<file path="src/rtl/dmem_arbiter_if.sv">
// Requester-side bus of the data-memory arbiter: CPU data port (port 0),
// loader/debug DMA port (port 1) and the port 1 lock request.
interface dmem_arbiter_if #(
  parameter int AW = 32,
  parameter int DW = 32
);
  logic          req0;
  logic          we0;
  logic [AW-1:0] addr0;
  logic [DW-1:0] wdata0;
  logic          gnt0;
  logic          rvalid0;
  logic [DW-1:0] rdata0;

  logic          req1;
  logic          we1;
  logic [AW-1:0] addr1;
  logic [DW-1:0] wdata1;
  logic          gnt1;
  logic          rvalid1;
  logic [DW-1:0] rdata1;

  logic          lock1;

  // Requesters drive requests and consume grants / read data.
  modport master (
    output req0, we0, addr0, wdata0,
    output req1, we1, addr1, wdata1, lock1,
    input  gnt0, rvalid0, rdata0,
    input  gnt1, rvalid1, rdata1
  );

  // The arbiter consumes requests and drives grants / read data.
  modport slave (
    input  req0, we0, addr0, wdata0,
    input  req1, we1, addr1, wdata1, lock1,
    output gnt0, rvalid0, rdata0,
    output gnt1, rvalid1, rdata1
  );
endinterface

</file>
<file path="src/rtl/dmem_arbiter.sv">
// Two-port arbiter in front of a single-port synchronous data RAM.
// Grants are combinational in the request cycle; read data returns one
// cycle later and is steered by a registered per-port valid. Port 1 can
// lock the RAM, but the lock is forcibly released after MAX_LOCK grants
// so port 0 is never starved for longer than that.
module dmem_arbiter #(
  parameter int AW         = 32,
  parameter int DW         = 32,
  parameter int FIXED_PRIO = 0,
  parameter int MAX_LOCK   = 16
) (
  input  logic           clk,
  input  logic           reset,
  dmem_arbiter_if.slave  bus,
  output logic           ram_en,
  output logic           ram_we,
  output logic [AW-1:0]  ram_addr,
  output logic [DW-1:0]  ram_wdata,
  input  logic [DW-1:0]  ram_rdata
);

  typedef enum logic [0:0] {
    ARB    = 1'b0,
    LOCKED = 1'b1
  } arb_state_e;

  localparam logic [7:0] MAX_LOCK_C = 8'(MAX_LOCK);

  arb_state_e state_q;
  logic       last_q;       // port that won the most recent grant
  logic [7:0] lock_cnt_q;   // port 1 grants taken in the current lock
  logic       rvalid0_q;
  logic       rvalid1_q;

  logic       gnt0_s;
  logic       gnt1_s;
  logic [7:0] lock_cnt_d;

  // Grant decision: only port 1 may win while locked; in ARB a tie goes to
  // port 0 under fixed priority, otherwise to the port that did not win last.
  always_comb begin
    gnt0_s = 1'b0;
    gnt1_s = 1'b0;
    if (!reset) begin
      case (state_q)
        ARB: begin
          if (bus.req0 && bus.req1) begin
            if ((FIXED_PRIO != 0) || last_q) begin
              gnt0_s = 1'b1;
            end else begin
              gnt1_s = 1'b1;
            end
          end else begin
            gnt0_s = bus.req0;
            gnt1_s = bus.req1;
          end
        end
        LOCKED: begin
          gnt1_s = bus.req1;
        end
        default: begin
          gnt0_s = 1'b0;
          gnt1_s = 1'b0;
        end
      endcase
    end else begin
      gnt0_s = 1'b0;
      gnt1_s = 1'b0;
    end
  end

  // RAM command mux: port 1 fields only when port 1 holds the grant.
  always_comb begin
    ram_en    = gnt0_s | gnt1_s;
    ram_we    = bus.we0;
    ram_addr  = bus.addr0;
    ram_wdata = bus.wdata0;
    if (gnt1_s) begin
      ram_we    = bus.we1;
      ram_addr  = bus.addr1;
      ram_wdata = bus.wdata1;
    end else begin
      ram_we    = bus.we0;
      ram_addr  = bus.addr0;
      ram_wdata = bus.wdata0;
    end
  end

  // Next lock count if port 1 is granted while locked.
  always_comb begin
    lock_cnt_d = lock_cnt_q + 8'd1;
  end

  // Arbitration FSM, lock accounting and read-return tagging.
  always_ff @(posedge clk or posedge reset) begin
    if (reset) begin
      state_q    <= ARB;
      last_q     <= 1'b1;
      lock_cnt_q <= 8'd0;
      rvalid0_q  <= 1'b0;
      rvalid1_q  <= 1'b0;
    end else begin
      // A read granted this cycle returns next cycle to the same port.
      rvalid0_q <= gnt0_s && !bus.we0;
      rvalid1_q <= gnt1_s && !bus.we1;

      case (state_q)
        ARB: begin
          if (gnt0_s) begin
            last_q <= 1'b0;
          end else if (gnt1_s) begin
            last_q <= 1'b1;
          end
          if (gnt1_s && bus.lock1) begin
            if (MAX_LOCK_C <= 8'd1) begin
              // The locking grant already exhausts the allowance.
              state_q    <= ARB;
              lock_cnt_q <= 8'd0;
            end else begin
              state_q    <= LOCKED;
              lock_cnt_q <= 8'd1;
            end
          end
        end
        LOCKED: begin
          // Any exit leaves last=1 so port 0 wins the next tie.
          last_q <= 1'b1;
          if (!bus.lock1) begin
            state_q    <= ARB;
            lock_cnt_q <= 8'd0;
          end else if (gnt1_s) begin
            if (lock_cnt_d == MAX_LOCK_C) begin
              state_q    <= ARB;
              lock_cnt_q <= 8'd0;
            end else begin
              lock_cnt_q <= lock_cnt_d;
            end
          end
        end
        default: begin
          state_q    <= ARB;
          lock_cnt_q <= 8'd0;
          last_q     <= 1'b1;
        end
      endcase
    end
  end

  assign bus.gnt0    = gnt0_s;
  assign bus.gnt1    = gnt1_s;
  assign bus.rvalid0 = rvalid0_q;
  assign bus.rvalid1 = rvalid1_q;
  // Both ports see the RAM data; consumers qualify it with their rvalid.
  assign bus.rdata0  = ram_rdata;
  assign bus.rdata1  = ram_rdata;

endmodule
</file>
<file path="src/flat_wrapper.sv">
// flat-port wrapper written by rule: the top's interface ports become plain ports
module dmem_arbiter_flat 
#(
  parameter int AW         = 32,
  parameter int DW         = 32,
  parameter int FIXED_PRIO = 0,
  parameter int MAX_LOCK   = 16
)
  (clk, reset, ram_en, ram_we, ram_addr, ram_wdata, ram_rdata, bus_req0, bus_we0, bus_addr0, bus_wdata0, bus_req1, bus_we1, bus_addr1, bus_wdata1, bus_lock1, bus_gnt0, bus_rvalid0, bus_rdata0, bus_gnt1, bus_rvalid1, bus_rdata1);
  dmem_arbiter_if #(.AW(AW), .DW(DW)) bus_i ();
  input  logic clk;
  input  logic reset;
  output logic ram_en;
  output logic ram_we;
  output logic [AW-1:0] ram_addr;
  output logic [DW-1:0] ram_wdata;
  input  logic [DW-1:0] ram_rdata;
  input wire logic [$bits(bus_i.req0)-1:0] bus_req0;
  input wire logic [$bits(bus_i.we0)-1:0] bus_we0;
  input wire logic [$bits(bus_i.addr0)-1:0] bus_addr0;
  input wire logic [$bits(bus_i.wdata0)-1:0] bus_wdata0;
  input wire logic [$bits(bus_i.req1)-1:0] bus_req1;
  input wire logic [$bits(bus_i.we1)-1:0] bus_we1;
  input wire logic [$bits(bus_i.addr1)-1:0] bus_addr1;
  input wire logic [$bits(bus_i.wdata1)-1:0] bus_wdata1;
  input wire logic [$bits(bus_i.lock1)-1:0] bus_lock1;
  output wire logic [$bits(bus_i.gnt0)-1:0] bus_gnt0;
  output wire logic [$bits(bus_i.rvalid0)-1:0] bus_rvalid0;
  output wire logic [$bits(bus_i.rdata0)-1:0] bus_rdata0;
  output wire logic [$bits(bus_i.gnt1)-1:0] bus_gnt1;
  output wire logic [$bits(bus_i.rvalid1)-1:0] bus_rvalid1;
  output wire logic [$bits(bus_i.rdata1)-1:0] bus_rdata1;
  assign bus_i.req0 = bus_req0;
  assign bus_i.we0 = bus_we0;
  assign bus_i.addr0 = bus_addr0;
  assign bus_i.wdata0 = bus_wdata0;
  assign bus_i.req1 = bus_req1;
  assign bus_i.we1 = bus_we1;
  assign bus_i.addr1 = bus_addr1;
  assign bus_i.wdata1 = bus_wdata1;
  assign bus_i.lock1 = bus_lock1;
  assign bus_gnt0 = bus_i.gnt0;
  assign bus_rvalid0 = bus_i.rvalid0;
  assign bus_rdata0 = bus_i.rdata0;
  assign bus_gnt1 = bus_i.gnt1;
  assign bus_rvalid1 = bus_i.rvalid1;
  assign bus_rdata1 = bus_i.rdata1;
  dmem_arbiter #(.AW(AW), .DW(DW), .FIXED_PRIO(FIXED_PRIO), .MAX_LOCK(MAX_LOCK)) u_core (.clk(clk), .reset(reset), .bus(bus_i), .ram_en(ram_en), .ram_we(ram_we), .ram_addr(ram_addr), .ram_wdata(ram_wdata), .ram_rdata(ram_rdata));
endmodule
</file>
<file path="config.mk">
export PLATFORM = ihp-sg13g2
export DESIGN_NAME = dmem_arbiter_flat
export DESIGN_NICKNAME = d
export VERILOG_FILES = /design/src/rtl/dmem_arbiter_if.sv /design/src/rtl/dmem_arbiter.sv /design/src/flat_wrapper.sv
export SDC_FILE = /design/constraint.sdc
export NUM_CORES = 1
export LEC_CHECK = 0
export BUFFER_PORTS_ARGS = -buffer_cell sg13g2_buf_2
export CAP_MARGIN = 10
export CORE_UTILIZATION = 36
export CTS_CLUSTER_SIZE = 7
export DETAILED_ROUTE_END_ITERATION = 8
export GPL_ROUTABILITY_DRIVEN = 0
export PLACE_DENSITY = 0.95
export SETUP_SLACK_MARGIN = 0.05
export SLEW_MARGIN = 10
export SYNTH_ARGS = -nofsm -noshare
export SYNTH_HDL_FRONTEND = slang
export SYNTH_SLANG_ARGS = --single-unit
</file>
<file path="constraint.sdc">
create_clock -name clk -period 1.55 [get_ports clk]
set_input_delay 0 -clock clk [delete_from_list [all_inputs] [get_ports clk]]
set_output_delay 0 -clock clk [all_outputs]
set_load 0.01 [all_outputs]
</file>
<file path="ihp-sg13g2_excerpts/config.mk">
# Excerpt of ihp-sg13g2/config.mk
# The design's config.mk overrides what is set with ?=.
export DONT_USE_CELLS += \
sg13g2_lgcp_1 \
sg13g2_sighold \
sg13g2_slgcp_1 \
sg13g2_dfrbp_2
export IO_PLACER_V ?= Metal2
export IO_PLACER_H ?= Metal3
export MIN_ROUTING_LAYER    ?= Metal2
export MAX_ROUTING_LAYER    ?= Metal5
</file>
<file path="ihp-sg13g2_excerpts/tech.lef">
# Excerpt of ihp-sg13g2/lef/sg13g2_tech.lef
LAYER Metal2
  TYPE ROUTING ;
  DIRECTION VERTICAL ;
  PITCH 0.48 ;
  WIDTH 0.20 ;
END Metal2
LAYER Metal3
  TYPE ROUTING ;
  DIRECTION HORIZONTAL ;
  PITCH 0.42 ;
  WIDTH 0.20 ;
END Metal3
LAYER Metal4
  TYPE ROUTING ;
  DIRECTION VERTICAL ;
  PITCH 0.48 ;
  WIDTH 0.20 ;
END Metal4
LAYER Metal5
  TYPE ROUTING ;
  DIRECTION HORIZONTAL ;
  PITCH 0.42 ;
  WIDTH 0.20 ;
END Metal5
# Excerpt of ihp-sg13g2/lef/sg13g2_stdcell.lef
SITE CoreSite
  CLASS CORE ;
  SIZE 0.48 BY 3.78 ;
END CoreSite
</file>
<file path="ihp-sg13g2_excerpts/setRC.tcl">
# Excerpt of ihp-sg13g2/setRC.tcl
# kohm/um and pF/um, for estimates until the routed wires are extracted.
set_layer_rc -layer Metal2 -resistance 2.53519E-03 -capacitance 1.69121E-04
set_layer_rc -layer Metal3 -resistance 1.54329E-03 -capacitance 1.82832E-04
set_layer_rc -layer Metal4 -resistance 6.31424E-04 -capacitance 1.66454E-04
set_layer_rc -layer Metal5 -resistance 6.84051E-04 -capacitance 8.57431E-05
set_wire_rc -signal -resistance 2.07259E-03 -capacitance 1.73072E-04
set_wire_rc -clock -resistance 2.48603E-03 -capacitance 1.44812E-04
</file>
<file path="ihp-sg13g2_excerpts/cells.lib">
/* Excerpt of the cell library that the flow read, with its values unchanged. It holds, for a
   selection of cell families, the type with the most total area after synthesis (run 1). It also
   covers part of the worst setup path after layout (run 1). Some of that path's arcs have their
   delay table, in full. Other cells, attributes and tables are omitted. */
/* ihp-sg13g2/lib/sg13g2_stdcell_typ_1p20V_25C.lib */
library (sg13g2_stdcell_typ_1p20V_25C) {
  delay_model : table_lookup;
  capacitive_load_unit (1,pf);
  leakage_power_unit : "1pW";
  time_unit : "1ns";
  voltage_unit : "1V";
  nom_temperature : 25;
  nom_voltage : 1.2;
  operating_conditions (sg13g2_stdcell_typ_1p20V_25C) {
    process : 1;
    temperature : 25;
    voltage : 1.2;
  }
  lu_table_template (TIMING_DELAY_7x7ds1) {
    variable_1 : input_net_transition;
    variable_2 : total_output_net_capacitance;
  }
  cell (sg13g2_buf_1) {
    area : 7.2576;
    cell_leakage_power : 110.317;
    pin (X) {
      direction : "output";
      function : "A";
    }
    pin (A) {
      direction : "input";
      capacitance : 0.00226339;
      rise_capacitance : 0.00229273;
      fall_capacitance : 0.00223405;
    }
  }
  cell (sg13g2_buf_2) {
    area : 9.072;
    pin (X) {
      direction : "output";
      function : "A";
      timing () {
        related_pin : "A";
        timing_sense : positive_unate;
        timing_type : combinational;
        cell_rise (TIMING_DELAY_7x7ds1) {
          index_1 ("0.0186, 0.0966, 0.174, 0.3294, 0.6408, 1.263, 2.5074");
          index_2 ("0.001, 0.0468, 0.078, 0.1296, 0.216, 0.36, 0.6");
          values ( \
            "0.0560683, 0.126202, 0.169967, 0.241918, 0.362315, 0.562233, 0.895548", \
            "0.0935084, 0.164723, 0.20844, 0.280341, 0.400506, 0.601202, 0.934418", \
            "0.117733, 0.190429, 0.234213, 0.306203, 0.42641, 0.626761, 0.960431", \
            "0.152792, 0.229717, 0.272788, 0.344359, 0.46425, 0.664215, 0.997503", \
            "0.200937, 0.287749, 0.330368, 0.401223, 0.520785, 0.719891, 1.05289", \
            "0.26609, 0.368462, 0.411913, 0.48229, 0.601108, 0.800279, 1.13212", \
            "0.354724, 0.48041, 0.528316, 0.600564, 0.719995, 0.917843, 1.24889" \
          );
        }
      }
    }
    pin (A) {
      direction : "input";
      capacitance : 0.00261926;
      rise_capacitance : 0.002663;
      fall_capacitance : 0.00257552;
    }
  }
  cell (sg13g2_dfrbpq_1) {
    area : 48.9888;
    cell_leakage_power : 510.516;
    pin (Q) {
      direction : "output";
      function : "IQ";
    }
    pin (CLK) {
      direction : "input";
      capacitance : 0.00276968;
      rise_capacitance : 0.00296935;
      fall_capacitance : 0.00253673;
    }
    pin (D) {
      direction : "input";
      capacitance : 0.00141962;
      rise_capacitance : 0.00140953;
      fall_capacitance : 0.00142972;
    }
    pin (RESET_B) {
      direction : "input";
      capacitance : 0.00508666;
      rise_capacitance : 0.00509659;
      fall_capacitance : 0.00507838;
    }
    ff (IQ,IQN) {
      clear : "RESET_B'";
      clocked_on : "CLK";
      next_state : "D";
    }
  }
  cell (sg13g2_inv_8) {
    area : 18.144;
    pin (Y) {
      direction : "output";
      function : "!(A)";
      timing () {
        related_pin : "A";
        timing_sense : negative_unate;
        timing_type : combinational;
        cell_rise (TIMING_DELAY_7x7ds1) {
          index_1 ("0.0186, 0.0966, 0.174, 0.3294, 0.6408, 1.263, 2.5074");
          index_2 ("0.001, 0.1872, 0.312, 0.5184, 0.864, 1.44, 2.4");
          values ( \
            "0.0163317, 0.0846279, 0.12808, 0.199868, 0.319812, 0.520044, 0.853016", \
            "0.0300496, 0.127015, 0.172225, 0.244338, 0.364367, 0.565383, 0.897713", \
            "0.0366033, 0.160663, 0.211124, 0.285928, 0.406703, 0.606652, 0.940107", \
            "0.0441293, 0.212411, 0.276005, 0.363332, 0.492021, 0.694798, 1.02802", \
            "0.0523154, 0.28743, 0.373348, 0.487656, 0.642536, 0.864862, 1.20697", \
            "0.0593359, 0.384414, 0.507394, 0.663035, 0.869787, 1.14378, 1.53119", \
            "0.062054, 0.504316, 0.679407, 0.904246, 1.1909, 1.56416, 2.05753" \
          );
        }
      }
    }
    pin (A) {
      direction : "input";
      capacitance : 0.0224507;
      rise_capacitance : 0.0228521;
      fall_capacitance : 0.0220493;
    }
  }
  cell (sg13g2_mux2_1) {
    area : 18.144;
    cell_leakage_power : 246.339;
    pin (X) {
      direction : "output";
      function : "(!S*A0)+(S*A1)";
    }
    pin (A0) {
      direction : "input";
      capacitance : 0.00278055;
      rise_capacitance : 0.00282301;
      fall_capacitance : 0.00273808;
    }
    pin (A1) {
      direction : "input";
      capacitance : 0.00288461;
      rise_capacitance : 0.0029269;
      fall_capacitance : 0.00284232;
    }
    pin (S) {
      direction : "input";
      capacitance : 0.00505031;
      rise_capacitance : 0.00509659;
      fall_capacitance : 0.00500403;
    }
  }
  cell (sg13g2_o21ai_1) {
    area : 9.072;
    pin (Y) {
      direction : "output";
      function : "!((A1+A2)*B1)";
      timing () {
        related_pin : "A1";
        timing_sense : negative_unate;
        timing_type : combinational;
        cell_fall (TIMING_DELAY_7x7ds1) {
          index_1 ("0.0186, 0.0966, 0.174, 0.3294, 0.6408, 1.263, 2.5074");
          index_2 ("0.001, 0.0234, 0.039, 0.0648, 0.108, 0.18, 0.3");
          values ( \
            "0.0463427, 0.141384, 0.206096, 0.312835, 0.491527, 0.788969, 1.28459", \
            "0.0732122, 0.176555, 0.241735, 0.348663, 0.527427, 0.824863, 1.32033", \
            "0.089886, 0.206298, 0.274053, 0.382101, 0.560917, 0.858647, 1.35448", \
            "0.11147, 0.254549, 0.329951, 0.444608, 0.626838, 0.925009, 1.42063", \
            "0.137592, 0.328458, 0.419869, 0.550991, 0.749079, 1.05726, 1.55546", \
            "0.166737, 0.433131, 0.552685, 0.716619, 0.949946, 1.29328, 1.81636", \
            "0.199399, 0.565233, 0.732938, 0.954609, 1.25187, 1.66783, 2.264" \
          );
        }
      }
    }
    pin (A1) {
      direction : "input";
      capacitance : 0.00337155;
      rise_capacitance : 0.00346418;
      fall_capacitance : 0.00327892;
    }
    pin (A2) {
      direction : "input";
      capacitance : 0.0033406;
      rise_capacitance : 0.00352754;
      fall_capacitance : 0.00315366;
    }
    pin (B1) {
      direction : "input";
      capacitance : 0.00320963;
      rise_capacitance : 0.00329962;
      fall_capacitance : 0.00311964;
    }
  }
}
</file>
# The excerpt's cells in the synthesized netlist (run 1)
# cell count total_area_um2
set synth_cells_by_type {}
lappend synth_cells_by_type {mux2_1 66 1197.5}
lappend synth_cells_by_type {dfrbpq_1 12 587.9}
lappend synth_cells_by_type {buf_1 66 479.0}
lappend synth_cells_by_type {o21ai_1 9 81.6}
lappend synth_cells_by_type {inv_8 1 18.1}
lappend synth_cells_by_type {{types not in the excerpt (20)} 78 829.1}
lappend synth_cells_by_type {{all cells} 232 3193.3}

# Worst setup path after layout (run 1), arc by arc
# With extracted wires. A load is pins plus wire; the timer also models wire resistance, so a delay can differ from the table's value at that load.
dict set report layout_launch {
  path_kind {reg2out}
  launch_clk_at_ns 0.1734
}
# cell arc edge_in_out wire_delay_in_ns input_slew_ns fanout load_pF cell_delay_ns t_out_ns
set layout_path_arcs {}
lappend layout_path_arcs {dfrbpq_1 {CLK to Q} {rise to rise} 0.0000 0.0465 5 0.0199 0.2248 0.3982}
lappend layout_path_arcs {nand2b_1 {A_N to Y} {rise to rise} 0.0001 0.0881 2 0.0126 0.1160 0.5144}
lappend layout_path_arcs {o21ai_1 {A1 to Y} {rise to fall} 0.0001 0.0651 1 0.0063 0.0858 0.6003}
lappend layout_path_arcs {buf_2 {A to X} {fall to fall} 0.0001 0.0662 2 0.0264 0.1176 0.7179}
lappend layout_path_arcs {inv_8 {A to Y} {fall to rise} 0.0003 0.0531 8 0.0467 0.0420 0.7601}
lappend layout_path_arcs {buf_2 {A to X} {rise to rise} 0.0008 0.0357 8 0.0462 0.1334 0.8944}
lappend layout_path_arcs {buf_1 {A to X} {rise to rise} 0.0005 0.1018 7 0.0442 0.2085 1.1033}
lappend layout_path_arcs {mux2_1 {S to X} {rise to fall} 0.0006 0.1850 1 0.0040 0.2043 1.3081}
lappend layout_path_arcs {buf_2 {A to X} {fall to fall} 0.0000 0.0373 1 0.0172 0.0914 1.3996}
dict set report layout_path_end {
  arrival_time_ns 1.4000
  t_required_ns 1.5500
  setup_slack_ns 0.1500
}

==> flow_summary.yaml, run 1 <==
status:
  status: "finished clean"
grt:
  antenna_found_initial: 0
  grt_remaining_overflow: 0
  grt_max_degree: 9
  grt_use_total_pct: 9.38
  grt_pass1_wl_um: 17000
  grt_pass1_vias: 2212
drt:
  metal2_length_um: 6390
  wire_per_inst_um: 32.1
  drtIter0Drc: 118
  route.metal4.wl_um: 350
  drc: 0
  via_count: 2164
  firstDrtPassIters: 4
  wl_um: 12300
  wl_metal3_um: 5550
  vias_per_cell: 5.65
  ant_nets: 0
logic_synthesis:
  syn-instance-count: 232
  ys_ff_latch: 12
  syn_avg_cell_area_um2: 13.8
  synth-seq-area-share_pct: 18.4
  synthDistinctLibCells: 25
  yosys_warnings: 1
  syn_nets: 399
  synth_area_um2: 3190
power:
  switching_power_mw: 0.282
  ir_drop_uv: 4240
  switching_share_pct: 25.9
  clock_power_share_pct: 12.3
  leakage_nw: 280
  internal_power_mw: 0.808
  power_frac_comb_pct: 45.0
  p_per_area_nw_per_um2: 238
  seqPwrFrac_pct: 42.7
  total_power_mw: 1.09
worst_setup_path:
  slowest_stage: "dfrbpq_1"
  worstPathCellList: "nand2b_1, o21ai_1, buf_2, inv_8, buf_2, buf_1, mux2_1, buf_2"
  path_buf_inv: 5
  cp_top_family: "buffers and inverters"
  cpMostUsedCell: "buf_2"
  critPathMaxStageDelay_ns: 0.22
  worst_setup_path_end_kind: "output pin"
  worstSetupPathType: "reg2out"
  path_max_fanout: 8
  crit_path_start_kind: "flop"
  crit_required_ns: 1.55
  crit_arrival_ns: 1.40
floorplanning:
  start_util_pct: 37.6
  rows: 24
  die_width_um: 129
  fp.dieArea_um2: 16700
  die_h_um: 129
  n_tap_cell: 0
  io-pin-count: 301
  fp.coreArea_um2: 8490
layout:
  mostFrequentLayoutCell: "buf_2"
  nNetsFinal: 552
  multi_input_area_um2: 1860
  register_area_um2: 588
  fill_cells: 483
  num_antenna_cells: 0
  layout-drive-gt1-share_pct: 56.1
  final_cell_mix: "buf_2 (210), mux2_1 (66), dfrbpq_1 (12), buf_1 (11)"
  postLayoutCellArea_um2: 4570
  area_delta_synth_final_pct: 43.2
clock_tree:
  ctsRootBufferMaster: "buf_4"
  cts_tree: "built"
  cts-resized-gates: 0
  h-tree-depth: 1
  insertion_delay_ns: 0.17
  clockBufferDepth: 2
  cts-buffers-inserted: 3
  clock-sinks: 12
  clk_pin_slew_ns: 0.05
sta:
  fanout_violations: 0
  tightest_slew_ns: 0.229
  fmaxAchievable_mhz: 714
  clock_skew_ns: 0.00692
  worst_hold_slack_ns: 0.0000123
  setup_violations: 0
  hold_violations: 0
  maxSlewViolCount: 0
  max-slew-margin-rel_pct: 90.8
  rsz0062_at_grt: "no"
  setup_tns_ns: 0
  finalCriticalPeriod_ns: 1.40
  fin_crit_sh_pct: 90.3
  layout_setup_ws_ns: 0.150
placed_design:
  hpwl_um: 10900
  place_area_um2: 4490
  io_buffers: 204
  dp_slack_ns: 0.298
run:
  drv_cap: 0
hold_path:
  hold_path.class: "in2out"
## per-layer routing
layer   global-route usage (%)  share of wire [%]
Metal5                       0               0.11
Metal4                   0.144                2.8
Metal3                    14.8                 45
Metal2                    23.6                 52
## cell type report
class                      count  area share (%)
timing repair buffer         223            44.1
sequential                    12            12.9
multi-input combinational    136            40.7
clock buffer                   3           0.952
inverter                       9            1.35
## path summary, 6_finish.rpt
check | slack, ns | startpoint | endpoint | depth (start not counted)
setup reg to reg | 0.42 | u_core.state_q | u_core.lock_cnt_q[2] | 6
max in group asynchronous | 1.07 | reset | u_core.lock_cnt_q[6] | 3
hold reg to reg | 0.30 | u_core.state_q | u_core.last_q | 1
setup / recovery | 0.15 | u_core.state_q | ram_addr[21] | 8
hold / removal | 0.00001 | ram_rdata[12] | bus_rdata0[12] | 0
min in group asynchronous | 0.17 | reset | u_core.last_q | 2
## stage by stage
stage / instances / util, %
global route: 383 / 53.9
detailed placement: 377 / 52.9
floorplan: 232 / -
CTS: 382 / 53.8
global placement: 377 / 52.9
finish: 383 / 53.9
## synth_stat cells, drive strengths merged
cell	n	share of area, %
buf	75	21
mux2	66	38
dfrbpq	12	18
inv	9	1.9
nand3	9	2.6
o21ai	9	2.6
nand2	7	1.6
nand4	6	2.0
nor2	6	1.4
nor2b	6	1.8
a21oi	5	1.4
nor3	5	1.4
nand2b	4	1.1
a21o	3	1.2
nand3b	3	1.2
a22oi	2	0.68
and3	2	0.80
and2	1	0.28
nor4	1	0.34
or4	1	0.45
## sequential cells by signal, summed over array words and instances, names as in the netlist
signal,count
u_core.state_q,1
u_core.last_q,1
u_core.bus.rvalid0,1
u_core.bus.rvalid1,1
u_core.lock_cnt_q,8
## power by group through the flow
stage	clock network, mW	logic [mW]	registers (mW)
floorplan	0	0.305	0.466
global placement	0	0.468	0.470
detailed placement	0	0.483	0.470
CTS	0.139	0.489	0.465
global route	0.148	0.524	0.468
finish	0.134	0.490	0.465
## what timing repair did
item	CTS	global route
setup endpoints to repair	0	13
setup buffers	0	1
endpoints found under the hold margin	2	0
hold buffers	2	0
## cell families (layout without fill, tap and decap cells)
group | after synthesis | count (layout) | share of synthesized area, %
compound gates | 19 | 19 | 5.85
buf+inv | 84 | 235 | 23.2
flops | 12 | 12 | 18.4
mux | 66 | 66 | 37.5
simple gates | 51 | 51 | 15.0
Note: power is estimated with default switching activity, not from simulation.
==> run 2, diff against run 1 <==
- CAP_MARGIN: 10 -> 30
- CORE_ASPECT_RATIO: not set -> 0.75
==> run 2 against run 1 <==
First-iteration DRC count down 8.5%; count of clock-buffer cells in the layout unchanged; sequential power about the same; sequential share of layout area about the same; wire length up 6.2%; setup slack worse by 0.0019 ns; utilization down 0.64 points; design area up 0.20%; sequential cell count unchanged.
==> flow_summary.yaml, run 2 (synthesis results as in run 1) <==
status:
  status: "finished clean"
run:
  drv_cap: 0
power:
  p_per_area_nw_per_um2: 239
  clock_power_share_pct: 12.4
  switching_power_mw: 0.286
  power_frac_comb_pct: 45.0
  total_power_mw: 1.09
  switching_share_pct: 26.2
  seqPwrFrac_pct: 42.6
  ir_drop_uv: 1980
  leakage_nw: 289
  internal_power_mw: 0.808
grt:
  antenna_found_initial: 0
  grt_pass1_wl_um: 17700
  grt_remaining_overflow: 0
  grt_pass1_vias: 2179
  grt_use_total_pct: 9.57
  grt_max_degree: 9
drt:
  wl_metal3_um: 6490
  drtIter0Drc: 108
  vias_per_cell: 5.77
  firstDrtPassIters: 4
  drc: 0
  route.metal4.wl_um: 359
  wire_per_inst_um: 34.0
  metal2_length_um: 6220
  via_count: 2223
  wl_um: 13100
  ant_nets: 0
sta:
  tightest_slew_ns: 0.291
  setup_violations: 0
  fanout_violations: 0
  fmaxAchievable_mhz: 713
  setup_tns_ns: 0
  maxSlewViolCount: 0
  clock_skew_ns: 0.00353
  worst_hold_slack_ns: 0.0000115
  finalCriticalPeriod_ns: 1.40
  max-slew-margin-rel_pct: 88.4
  hold_violations: 0
  rsz0062_at_grt: "no"
  fin_crit_sh_pct: 90.4
layout:
  area_delta_synth_final_pct: 43.5
  top_register: "u_core.lock_cnt_q"
  layout-drive-gt1-share_pct: 55.1
  num_antenna_cells: 0
  largest_register_ffs: 8
  fill_cells: 493
  final_cell_mix: "buf_2 (207), mux2_1 (66), buf_1 (16), dfrbpq_1 (12)"
  nNetsFinal: 554
  mostFrequentLayoutCell: "buf_2"
floorplanning:
  die_width_um: 144
  die_h_um: 117
  fp.dieArea_um2: 16800
  start_util_pct: 37.1
  n_tap_cell: 0
  io-pin-count: 301
  fp.coreArea_um2: 8610
  rows: 21
clock_tree:
  cts_tree: "built"
  cts-buffers-inserted: 3
  ctsRootBufferMaster: "buf_4"
  h-tree-depth: 1
  insertion_delay_ns: 0.17
  clk_pin_slew_ns: 0.04
  clockBufferDepth: 2
  clock-sinks: 12
worst_setup_path:
  path_max_fanout: 8
  cp_top_family: "buffers and inverters"
  critPathMaxStageDelay_ns: 0.26
  crit_path_start_kind: "flop"
  cpMostUsedCell: "buf_2"
  worstPathCellList: "nand2b_1, o21ai_1, inv_8, buf_2, buf_2, mux2_1, buf_2"
  crit_arrival_ns: 1.40
  crit_required_ns: 1.55
  worstSetupPathType: "reg2out"
  worst_setup_path_end_kind: "output pin"
  path_buf_inv: 4
  slowest_stage: "o21ai_1"
hold_path:
  hold_path.class: "in2out"
placed_design:
  io_buffers: 204
  hpwl_um: 11900
run 2: changes by cell type in the layout (fill, tap and decap cells not counted):
cell and change:
buf_1 +5, buf_2 -3
run 2: repair_timing:
item,4_1_cts,5_1_grt
setup buffers,0,1
hold buffers,2,0
endpoints found under the setup margin,0,26
endpoints found under the hold margin,2,0
resized for setup,0,2
run 2: final timing paths:
kind	startpoint	endpoint	slack, ns	cells past startpoint
max	u_core.state_q	ram_wdata[29]	0.15	7
min	ram_rdata[27]	bus_rdata0[27]	0.00001	0
max reg2reg	u_core.state_q	u_core.lock_cnt_q[1]	0.28	6
min reg2reg	u_core.last_q	u_core.last_q	0.33	2
max in group asynchronous	reset	u_core.bus.rvalid0	1.09	3
min in group asynchronous	reset	u_core.last_q	0.18	2
run 2: final cells by class:
| type | instances | area [um2] | share of cell area [%] |
|---|---|---|---|
| timing repair buffer | 225 | 2030 | 44.2 |
| multi-input combinational | 136 | 1860 | 40.7 |
| sequential | 12 | 588 | 12.8 |
| inverter | 9 | 61.7 | 1.35 |
| clock buffer | 3 | 43.5 | 0.950 |
run 2: worst register-to-register path: cells and delay by family (launching register included):
kind / cells / stage delay [ns]
flops: 1 / 0.22
buf+inv: 2 / 0.32
simple gates: 1 / 0.11
compound gates: 3 / 0.48
run 2: metrics by stage:
stage,worst slack (ns),utilization (%),area (um2),instances
global placement,0.368,52.2,4500,379
finish,0.148,53.2,4580,385
CTS,0.108,53.1,4570,384
global route,0.0414,53.2,4580,385
floorplan,0.587,-,3190,232
detailed placement,0.300,52.2,4500,379
run 2: power groups by stage:
stage	Clock [mW]	Sequential [mW]	Combinational (mW)
after global placement	0	0.469	0.472
final	0.136	0.466	0.493
after floorplan	0	0.466	0.305
after global routing	0.151	0.467	0.526
after CTS	0.140	0.466	0.491
after detailed placement	0	0.471	0.486
run 2: per-layer routing:
| layer | track usage (%) | part of all wire, % | vias up |
|---|---|---|---|
| Metal1 | - | - | 1058 |
| Metal2 | 22.6 | 48 | 1089 |
| Metal3 | 16.2 | 50 | 74 |
| Metal4 | 0.0268 | 2.7 | 2 |
| Metal5 | 0 | 0.046 | - |
==> run 3, diff against run 2 <==
- REMOVE_ABC_BUFFERS: not set -> 1
==> run 3 against run 2 <==
First-iteration DRC count up 37%; cell count shrank 1.0%; maximum frequency fell by 2.8%; sequential share of layout area is 0.082 points higher; critical endpoint is now ram_addr[18].
==> flow_summary.yaml, run 3 (synthesis results as in run 1) <==
layout:
  mostFrequentLayoutCell: "buf_2"
  fill_cells: 510
  layout-drive-gt1-share_pct: 55.6
  nNetsFinal: 550
  num_antenna_cells: 0
  final_cell_mix: "buf_2 (207), mux2_1 (66), buf_1 (12), dfrbpq_1 (12)"
  top_register: "u_core.lock_cnt_q"
  largest_register_ffs: 8
  multi_input_area_um2: 1860
  area_delta_synth_final_pct: 42.6
  register_area_um2: 588
clock_tree:
  clockBufferDepth: 2
  insertion_delay_ns: 0.17
  ctsRootBufferMaster: "buf_4"
  cts_tree: "built"
  cts-buffers-inserted: 3
  clock-sinks: 12
  clk_pin_slew_ns: 0.04
  h-tree-depth: 1
worst_setup_path:
  worstPathCellList: "nand2b_1, o21ai_1, inv_8, buf_2, buf_1, mux2_1, buf_2"
  worst_setup_path_end_kind: "output pin"
  crit_required_ns: 1.55
  path_max_fanout: 8
  reg2reg_depth: 5
  slowest_stage: "o21ai_1"
  critPathMaxStageDelay_ns: 0.27
  cp_top_family: "buffers and inverters"
  path_buf_inv: 4
  worstSetupPathType: "reg2out"
  crit_arrival_ns: 1.44
  cpMostUsedCell: "buf_2"
  worst-path-stages: 7
  crit_path_start_kind: "flop"
sta:
  hold_violations: 0
  fmaxAchievable_mhz: 694
  layout_setup_ws_ns: 0.108
  setup_tns_ns: 0
  max-slew-margin-rel_pct: 88.7
  maxSlewViolCount: 0
  setup_violations: 0
  tightest_slew_ns: 0.285
  fin_crit_sh_pct: 93.0
  fanout_violations: 0
  rsz0062_at_grt: "yes"
  clock_skew_ns: 0.00114
  finalCriticalPeriod_ns: 1.44
grt:
  grt_pass1_vias: 2259
  grt_remaining_overflow: 0
  grt_use_total_pct: 13.7
  grt_max_degree: 9
  antenna_found_initial: 0
  grt_pass1_wl_um: 22800
run:
  drv_cap: 0
drt:
  drc: 0
  wl_um: 18500
  firstDrtPassIters: 4
  ant_nets: 0
  vias_per_cell: 5.87
  metal2_length_um: 8370
  route.metal4.wl_um: 1380
  via_count: 2238
  drtIter0Drc: 148
  wire_per_inst_um: 48.5
  wl_metal3_um: 7490
placed_design:
  io_buffers: 204
  hpwl_um: 17300
  dp_slack_ns: 0.289
power:
  ir_drop_uv: 2470
  p_per_area_nw_per_um2: 243
  total_power_mw: 1.10
  leakage_nw: 287
floorplanning:
  start_util_pct: 37.1
  die_width_um: 144
  rows: 21
  n_tap_cell: 0
  fp.dieArea_um2: 16800
  die_h_um: 117
  io-pin-count: 301
  fp.coreArea_um2: 8610
hold_path:
  hold_path.class: "in2out"
  hold_depth: 0
status:
  status: "finished clean"
run 3: cell types whose count changed in the layout (fill, tap and decap cells not counted):
cell / previous run / this run
buf_1: 16 / 12
run 3: final timing paths:
kind                                start              endpoint  slack [ns]
setup reg to reg           u_core.state_q  u_core.lock_cnt_q[1]        0.34
hold reg to reg             u_core.last_q         u_core.last_q        0.33
max in group asynchronous           reset  u_core.lock_cnt_q[5]        1.07
setup / recovery           u_core.state_q          ram_addr[18]        0.11
hold / removal               ram_rdata[8]         bus_rdata0[8]      0.0001
min in group asynchronous           reset         u_core.last_q        0.20
run 3: through the flow:
| step | utilization [%] | hold WS (ns) | std cells | area (um2) |
|---|---|---|---|---|
| after floorplan | - | 0 | 157 | 2510 |
| after global placement | 52.0 | 0.000471 | 376 | 4480 |
| after detailed placement | 52.0 | 0.000471 | 376 | 4480 |
| after CTS | 52.9 | 0.000471 | 381 | 4550 |
| after global routing | 52.9 | 0.000230 | 381 | 4550 |
| final | 52.9 | 0.000121 | 381 | 4550 |
run 3: worst reg2reg max path: cells and delay by family, from the launching register on:
kind | cells | stage delay [ns]
AOI/OAI and AO/OA | 3 | 0.48
buffers and inverters | 1 | 0.25
DFF | 1 | 0.22
and+or+nand+nor | 1 | 0.13
run 3: area by class of cell:
type                       instances  share of cell area (%)
clock buffer                       3                   0.956
timing repair buffer             221                    43.9
inverter                           9                    1.35
sequential                        12                    12.9
multi-input combinational        136                    40.9
run 3: what timing repair did:
action / CTS / global route
setup buffers: 0 / 0
resized for setup: 0 / 1
endpoints found under the hold margin: 2 / 0
hold buffers: 2 / 0
setup endpoints to repair: 0 / 27
run 3: power by group:
part	total [mW]	internal [mW]	switching, mW
clock network	0.136	0.0712	0.0647
registers	0.467	0.448	0.0191
logic	0.502	0.288	0.214
run 3: routing by layer:
layer   global-route usage [%]  part of all wire, %
Metal2                    31.1                   45
Metal4                    2.38                  7.5
Metal3                    18.7                   41
Metal5                    3.62                  6.6
